## config.mk

```make
export PLATFORM = ihp-sg13g2
export DESIGN_NAME = pwm_breath_sequencer
export DESIGN_NICKNAME = d
export VERILOG_FILES = /design/src/rtl/pwm_pkg.sv /design/src/rtl/pwm_period_gen.sv /design/src/rtl/pwm_breath_sequencer.sv
export SDC_FILE = /design/constraint.sdc
export NUM_CORES = 1
export LEC_CHECK = 0
export BUFFER_PORTS_ARGS = -buffer_cell sg13g2_buf_2
export CAP_MARGIN = 20
export CORE_UTILIZATION = 48
export DETAILED_ROUTE_END_ITERATION = 10
export PLACE_DENSITY = 0.68
export SETUP_SLACK_MARGIN = 0.15
export SYNTH_ARGS = -nofsm -noshare
export SYNTH_HDL_FRONTEND = slang
export SYNTH_SLANG_ARGS = --single-unit
```

## constraint.sdc

```tcl
create_clock -name clk -period 4.2 [get_ports clk]
set_clock_uncertainty 0.1 [all_clocks]
set_input_delay 0.63 -clock clk [delete_from_list [all_inputs] [get_ports clk]]
set_output_delay 0.63 -clock clk [all_outputs]
set_load 0.005 [all_outputs]
```

## src/rtl/pwm_pkg.sv

```systemverilog
// Shared constants for the PWM breathing sequencer: default sizing, FSM encodings
// and the power-on duty table.
package pwm_pkg;

    localparam int unsigned PERIOD_DEF  = 500000;
    localparam int unsigned REPEAT_DEF  = 200;
    localparam int unsigned STEPS_DEF   = 10;
    localparam int unsigned CW_DEF      = 19;
    localparam int unsigned TABLE_DEPTH = 16;
    localparam int unsigned IW          = 4;

    localparam logic [0:0] IDLE = 1'b0;
    localparam logic [0:0] RUN  = 1'b1;

    // Power-on breathing curve; entries past the tenth come up as 0.
    function automatic int unsigned default_entry(input int unsigned idx);
        case (idx)
            0:       return 475000;
            1:       return 425000;
            2:       return 350000;
            3:       return 250000;
            4:       return 100000;
            5:       return 100000;
            6:       return 250000;
            7:       return 350000;
            8:       return 425000;
            9:       return 475000;
            default: return 0;
        endcase
    endfunction

endpackage

```

## src/rtl/pwm_period_gen.sv

```systemverilog
// PWM period datapath: period counter, end-of-period strobe, per-period duty latch
// and the registered compare that drives the LED.
module pwm_period_gen
    import pwm_pkg::*;
#(
    parameter int unsigned PERIOD = PERIOD_DEF,
    parameter int unsigned CW     = CW_DEF
) (
    input  logic          clk,
    input  logic          rst_n,
    input  logic          en,
    input  logic [CW-1:0] duty_in,
    output logic          led,
    output logic          period_end
);

    logic [CW-1:0] pcnt;
    logic [CW-1:0] pcnt_next;
    logic [CW-1:0] duty_q;
    logic [CW-1:0] duty_c;

    // At pcnt=0 the fresh table value is used directly so the first cycle of a
    // period already compares against the new duty.
    always_comb begin
        pcnt_next = pcnt + CW'(1);
        duty_c    = duty_q;
        if (pcnt == CW'(PERIOD - 1)) begin
            pcnt_next = '0;
        end
        if (pcnt == '0) begin
            duty_c = duty_in;
        end
    end

    always_ff @(posedge clk or negedge rst_n) begin
        if (!rst_n) begin
            pcnt       <= '0;
            duty_q     <= '0;
            led        <= 1'b1;
            period_end <= 1'b0;
        end else if (!en) begin
            pcnt       <= '0;
            led        <= 1'b1;
            period_end <= 1'b0;
        end else begin
            pcnt       <= pcnt_next;
            duty_q     <= duty_c;
            led        <= (pcnt < duty_c);
            period_end <= (pcnt_next == CW'(PERIOD - 1));
        end
    end

endmodule

```

## src/rtl/pwm_breath_sequencer.sv

```systemverilog
// Breathing-pattern sequencer: owns the duty table, repeat/step counters and the
// IDLE/RUN control FSM; the PWM period itself comes from pwm_period_gen.
module pwm_breath_sequencer
    import pwm_pkg::*;
#(
    parameter int unsigned PERIOD = PERIOD_DEF,
    parameter int unsigned REPEAT = REPEAT_DEF,
    parameter int unsigned STEPS  = STEPS_DEF,
    parameter int unsigned CW     = CW_DEF
) (
    input  logic          clk,
    input  logic          rst_n,
    input  logic          start,
    input  logic          stop,
    input  logic          loop_en,
    input  logic          cfg_we,
    input  logic [IW-1:0] cfg_addr,
    input  logic [CW-1:0] cfg_data,
    output logic          led,
    output logic          busy,
    output logic [IW-1:0] step_idx,
    output logic          done
);

    localparam int unsigned RW = (REPEAT > 1) ? $clog2(REPEAT) : 1;

    logic [0:0]    state;
    logic [0:0]    state_next;
    logic [RW-1:0] rcnt;
    logic [RW-1:0] rcnt_next;
    logic [IW-1:0] step_next;
    logic          done_next;
    logic          en_c;
    logic          period_end;
    logic [CW-1:0] duty_c;
    logic [CW-1:0] table_q [TABLE_DEPTH];

    always_ff @(posedge clk or negedge rst_n) begin
        if (!rst_n) begin
            state    <= IDLE;
            rcnt     <= '0;
            step_idx <= '0;
            done     <= 1'b0;
            busy     <= 1'b0;
        end else begin
            state    <= state_next;
            rcnt     <= rcnt_next;
            step_idx <= step_next;
            done     <= done_next;
            busy     <= (state_next == RUN);
        end
    end

    // Stop beats start in IDLE; the end-of-sequence decision samples loop_en here.
    always_comb begin
        state_next = state;
        rcnt_next  = rcnt;
        step_next  = step_idx;
        done_next  = 1'b0;
        case (state)
            IDLE: begin
                if (start && !stop) begin
                    state_next = RUN;
                end
            end
            RUN: begin
                if (stop) begin
                    state_next = IDLE;
                    rcnt_next  = '0;
                    step_next  = '0;
                end else if (period_end) begin
                    if (rcnt == RW'(REPEAT - 1)) begin
                        rcnt_next = '0;
                        if (step_idx == IW'(STEPS - 1)) begin
                            step_next = '0;
                            if (!loop_en) begin
                                state_next = IDLE;
                                done_next  = 1'b1;
                            end
                        end else begin
                            step_next = step_idx + IW'(1);
                        end
                    end else begin
                        rcnt_next = rcnt + RW'(1);
                    end
                end
            end
            default: begin
                state_next = IDLE;
                rcnt_next  = '0;
                step_next  = '0;
            end
        endcase
    end

    // Period counter runs only while RUN continues into the next cycle.
    assign en_c   = (state == RUN) && (state_next == RUN);
    assign duty_c = table_q[step_idx];

    always_ff @(posedge clk or negedge rst_n) begin
        if (!rst_n) begin
            for (int unsigned i = 0; i < TABLE_DEPTH; i++) begin
                table_q[i] <= CW'(default_entry(i));
            end
        end else if (cfg_we && ({1'b0, cfg_addr} < 5'(STEPS))) begin
            table_q[cfg_addr] <= cfg_data;
        end
    end

    pwm_period_gen #(
        .PERIOD (PERIOD),
        .CW     (CW)
    ) u_period_gen (
        .clk        (clk),
        .rst_n      (rst_n),
        .en         (en_c),
        .duty_in    (duty_c),
        .led        (led),
        .period_end (period_end)
    );

endmodule

```

### Word-level counts from Yosys, hierarchy flattened

Index checks and enable logic that the tools add are counted.

* flip-flop bits (word level): 358
* input bits: 29
* logic and storage cells: 80

* add/sub/neg operators: 3
* magnitude comparators: 5
* eq/ne operators: 4
* mux-type cells: 31
* bitwise operators: 3
* reductions and logical operators: 10

Operator list (number)
* 304-bit bitwise mux: 1
* 19-bit two-way mux: 6
* 19-bit binary-select mux with 4-bit select: 1
* 19-bit demux with 4-bit select: 1
* 19-bit == test (second input constant): 2
* 8-bit two-way mux: 3
* 19-bit by 1-bit adder with 19-bit output (second input constant): 1
* 19-bit zero test: 1
* 19-bit less-than comparator: 1
* 4-bit two-way mux: 4
* 1-bit two-way mux: 14
* 5-bit greater-or-equal comparator (second input constant): 2
* 4-bit NOT with 5-bit output: 2
* 8-bit by 1-bit adder with 8-bit output (second input constant): 1
* 8-bit == test (second input constant): 1
* 5-bit by 1-bit less-than comparator with 1-bit output (second input constant): 1
* 4-bit by 1-bit adder with 4-bit output (second input constant): 1
* 4-bit == test (second input constant): 1
* 1-bit logical AND: 4
* 4-bit less-than comparator (second input constant): 1
* 2-bit nonzero test: 2
* 3-bit AND reduction: 1
* 1-bit one-hot mux with 2 select lines: 1
* 2-bit AND reduction: 1
* other kinds (2): 2

### Logic depth before layout (Yosys ltp)

* depth after elaboration: 8
* depth in mapped cells: 14
* mapped depth without buffers: 10

### Modules after synthesis

From an unflattened synthesis, not the netlist that was laid out.

* cells, all modules: 1129
* area, all modules: 21872.0 um^2

By module, submodules not included
* pwm_breath_sequencer: instances 1, cells an instance 848, area each 17405.2 um^2, sequential area each 9993.7 um^2
* pwm_period_gen: instances 1, cells an instance 281, area each 4466.8 um^2, sequential area each 1959.6 um^2

### Least setup slack after synthesis

No wires, ideal clock.

* path type: input-to-reg
* start: in cfg_we
* end: reg table_q[264] in the netlist's numbering
* setup time: 0.122 ns
* arrival time: 1.521 ns
* required time: 3.978 ns
* path slack: 2.456 ns
* stages on the path: 6
* path buffers: 2
* cell sequence: nor2b_1 > nand2b_1 > nor2_1 > buf_1 > buf_1 > mux2_1

* longest elaborated chain between the ends: 1

RTL lines
* start, declared: RTL line pwm_breath_sequencer.sv:16 `input logic cfg_we,`
* 1-bit logical AND: RTL line pwm_breath_sequencer.sv:105 `end else if (cfg_we && ({1'b0, cfg_addr} < 5'(STEPS))) begin`
* end signal, assigned by index: RTL line pwm_breath_sequencer.sv:103 `table_q[i] <= CW'(default_entry(i));`
* end signal, assigned by index: RTL line pwm_breath_sequencer.sv:106 `table_q[cfg_addr] <= cfg_data;`
* end, declared: RTL line pwm_breath_sequencer.sv:36 `logic [CW-1:0] table_q [TABLE_DEPTH];`

Every way passes these cells.
A chain may end at the register's enable or synchronous reset.

### Final worst setup path

* start: reg step_idx[0]
* end: reg u_period_gen.led

* longest elaborated chain between the ends: 8

RTL lines
* start, declared: RTL line pwm_breath_sequencer.sv:21 `output logic [IW-1:0] step_idx,`
* start signal, assigned: RTL line pwm_breath_sequencer.sv:48 `step_idx <= step_next;`
* parallel branches: the longest is 7 deep, another holds 19-bit less-than comparator
* 1-bit two-way mux (*): RTL line pwm_period_gen.sv:41 `end else if (!en) begin`
* end signal, assigned: RTL line pwm_period_gen.sv:48 `led <= (pcnt < duty_c);`
* end, declared: RTL line pwm_period_gen.sv:13 `output logic led,`

Every way passes the cells marked *. The select of a mux whose other input is x is not followed.

==> summary.txt <==
Die
  – Top-level I/O count: 36
  – Placeable core region: approximately 45000 um^2
  – Die Width: 249 um
  – Die area: ~62000 um^2
  – Inserted tap cell count: 0
  – Cell Rows: 56
  – Initial Util: between 40% and 50%
  – Vert. Die Dim: 249 um

Clock tree
  – Clock transition at path regs: approximately 20 ps
  – Skew-Pair Late Insertion Delay: 300 ps
  – Number of H-tree levels: 3
  – Root buf cell: buf_8
  – Bufs on Longest Clock Path: 3
  – Buffers inserted during post-CTS setup optimization: 0
  – CTS tree: built
  – Number of CTS-inserted buffers: 40
  – Quantity of gates resized following cts: 0
  – # clock sinks: ~240
  – Number of buffers inserted for hold repair after clock tree synthesis: 0

Cells and area
  – Number of antenna diodes: 0
  – Layout Area Growth over Synthesis: 8.65%
  – Number of fill cells: 2430
  – Ratio of cells with drive above 1 in the final layout: 6.60%
  – Nets: 1287

Route
  – Total routed wire length on the Metal2 layer: 20100 um
  – Violation count after the first detailed-routing iteration: 396
  – Remaining routing DRC violations: 0
  – Drt via density: 6.84
  – 1st-pass router iterations: 5
  – Residual antenna-violating net count after detailed routing: 0
  – Metal3 layer wire length in the routed design: 18900 um
  – Avg WL per Cell: 31.6 um
  – Final routed wirelength across all metal layers: a little under 40000 um
  – Vias: approximately 8600
  – Metal4 Routed Length: 803 um

STA
  – Minimum hold slack: 181 ps
  – Transition at the pin with the smallest max-transition slack: 525 ps
  – Unrepaired setup endpoints after global routing: no
  – Setup ws final: around 1600 ps
  – Maximum achievable frequency: just under 0.4 GHz
  – Post-layout min period: 2600 ps
  – Worst slew slack as a fraction of its limit: 79.1%
  – Final max-slew violation count: 0
  – Post-route setup TNS: 0 ps
  – Period utilisation layout: 61.9%
  – Max-fanout violation count: 0
  – Final setup violation count: 0
  – Final number of hold-violating endpoints: 0

Placement
  – Post-DP HPWL: 30100 um
  – # port buffers: 35
  – Setup WS pre-CTS: 1620 ps
  – Global placer's final weighted congestion: 0.468

Worst setup path
  – Capturing element type of the critical path: flip-flop
  – Delay of the slowest cell on the worst path: 320 ps
  – Slowest cell on the critical path: dfrbpq_1
  – Arrival time worst endpoint: 2670 ps
  – Cell repeated most along the worst path: buf_1
  – Data required time of the critical path: 4270 ps
  – Number of buffer and inverter instances along the worst setup path: 4
  – Kind of launch point of the worst setup path: flip-flop
  – Largest delay share family, worst path: buffers and inverters
  – Max Fanout on Critical Path: 8
  – Reg2Reg Setup Slack: ~1600 ps
  – Worst-path cell chain: buf_2, buf_1, buf_1, buf_1, mux4_1, and2_1, a221oi_1, nand3_1, o21ai_1, nand2_1, nand3_1, a21o_1, a21oi_1, nor2_1
  – Critical path type: flip-flop to flip-flop

Global routing
  – Global-route wire length before repair: slightly above 60000 um
  – Antenna violations before repair: 0
  – Largest net degree at the start of global routing: 9
  – Grt ovf: 0
  – Combined global-route utilization of all metal layers: under 10%
  – Via count of the first global-routing pass: 9107

Logic synthesis
  – Part of the Yosys area used for sequential elements: between 50% and 60%
  – Prevailing post-synth register cell: dfrbpq_1
  – Synth area leaders: dfrbpq_1 54%, mux2_1 9.8%, o21ai_1 5.8%
  – Nets in the synthesized netlist: between 1000 and 1500
  – Number of synthesis warnings: 1
  – Combined area of all synthesized cells: 22000 um^2
  – Number of instances in the synthesized netlist: around 1200
  – Number of distinct library cells after synthesis: 34
  – Synthesized area per cell: 19.0 um^2
  – Biggest area consumer among synthesized cells: dfrbpq_1
  – Area fraction of the dominant cell type after synthesis: 54.3%
  – Number of synthesized register bits: roughly 240

Run
  – Max capacitance violation total: 0

Power and ir drop
  – Leakage power of the design: 1480 nW
  – Power Total: 6.62 mW
  – Power density of the placed cells: approximately 280 nW/um^2
  – Worst ir drop on vdd: 5190 uV

Status
  – Run status: finished clean

Min path
  – Type of the tightest min-delay check: flip-flop to flip-flop
## registers in the layout, summed over array words and instances (netlist names)
name                     flops
state                        1
u_period_gen.period_end      1
rcnt                         8
done                         1
step_idx                     4
u_period_gen.pcnt           19
u_period_gen.led             1
table_q                    190
u_period_gen.duty_q         19
## final cells by class
cell class                 count  area (um^2)  share of cell area, %
clock buffer                  41         1660                   6.95
clock inverter                 1         10.9                 0.0455
inverter                      53          288                   1.21
multi-input combinational    753         8750                   36.5
sequential                   244        12000                   49.9
timing repair buffer         166         1270                   5.31
## logic make-up (layout without fill, tap and decap cells)
family                 count (synthesis)  in the layout  share of synthesized area, %
AND/OR/NAND/NOR                      354            354                          13.3
flip-flops                           244            244                          54.3
AO/OA/AOI/OAI                        229            229                          10.1
buffers and inverters                161            261                          6.03
multiplexers                         148            148                          14.8
XOR/XNOR                              22             22                          1.45
## cell usage after synthesis, types with 2 or more instances
master      n
mux4_1     29
o21ai_1   142
buf_8      12
nand3b_1    6
nor3_1     14
nand2b_1   35
nand4_1     9
dfrbpq_1  244
xnor2_1    13
nand2_1   137
nor2b_1    17
a221oi_1   16
mux2_1    119
or4_1       2
a21oi_1    49
a21o_1     11
buf_1      75
nor4_1      9
or3_1       2
xor2_1      9
buf_2      17
nor2_1     73
or2_1      10
and2_1      9
and3_1      2
nand3_1    25
inv_1      53
buf_4       4
a22oi_1    10
## tightest hold or removal path, cell delays in order, from the launching register on
cell and delay, ps:
dfrbpq_1 170, nand2_1 30, o21ai_1 40
## final timing paths
path / from / endpoint / depth (start not counted)
max reg2reg: step_idx[0] / u_period_gen.led / 14
min: table_q[117] / table_q[117] / 2
min in group asynchronous: rst_n / table_q[209] / 1
max in group asynchronous: rst_n / table_q[186] / 6
min reg2reg: table_q[117] / table_q[117] / 2
max: step_idx[0] / u_period_gen.led / 14
## layout by cell type, fill, tap and decap left out
cell / Yosys / routed
o21ai_1: 142 / 142
a21oi_1: 49 / 49
xor2_1: 9 / 9
buf_8: 12 / 9
nor2_2: 1 / 1
nand2b_1: 35 / 35
nor2_1: 73 / 73
or2_1: 10 / 10
dfrbpq_1: 244 / 244
inv_1: 53 / 53
xnor2_1: 13 / 13
or3_1: 2 / 2
nand3_1: 25 / 25
a22oi_1: 10 / 10
mux2_1: 119 / 119
buf_16: 0 / 32
nand2_1: 137 / 137
a221oi_1: 16 / 16
and2_1: 9 / 9
mux4_1: 29 / 29
a21o_1: 11 / 11
and3_1: 2 / 2
or4_1: 2 / 2
nor3_1: 14 / 14
buf_1: 75 / 130
and3_2: 1 / 1
a21oi_2: 1 / 1
nor4_2: 1 / 1
nor2b_1: 17 / 17
nand4_1: 9 / 9
nand3b_1: 6 / 6
nor3_2: 1 / 1
buf_2: 17 / 36
inv_4: 0 / 1
nor4_1: 9 / 9
## metrics by stage
stage / std cells / util [%] / area, um^2
floorplan: 1158 / - / 22000
global placement: 1216 / 49.2 / 22300
detailed placement: 1216 / 49.2 / 22300
CTS: 1258 / 52.9 / 23900
global route: 1258 / 52.9 / 23900
finish: 1258 / 52.9 / 23900
## power breakdown
part / switching [mW] / internal [mW]
logic: 0.350 / 0.369
registers: 0.174 / 3.78
clock network: 0.681 / 1.26
total: 1.21 / 5.41
## layer usage
| layer | part of all wire [%] | GRT usage (%) | vias to the layer above |
|---|---|---|---|
| Metal1 | - | - | 4406 |
| Metal2 | 51 | 20.0 | 4096 |
| Metal3 | 47 | 14.6 | 99 |
| Metal4 | 2.0 | 0.119 | 0 |
| Metal5 | 0 | 0 | - |
Power figures use the tool's default switching activity.
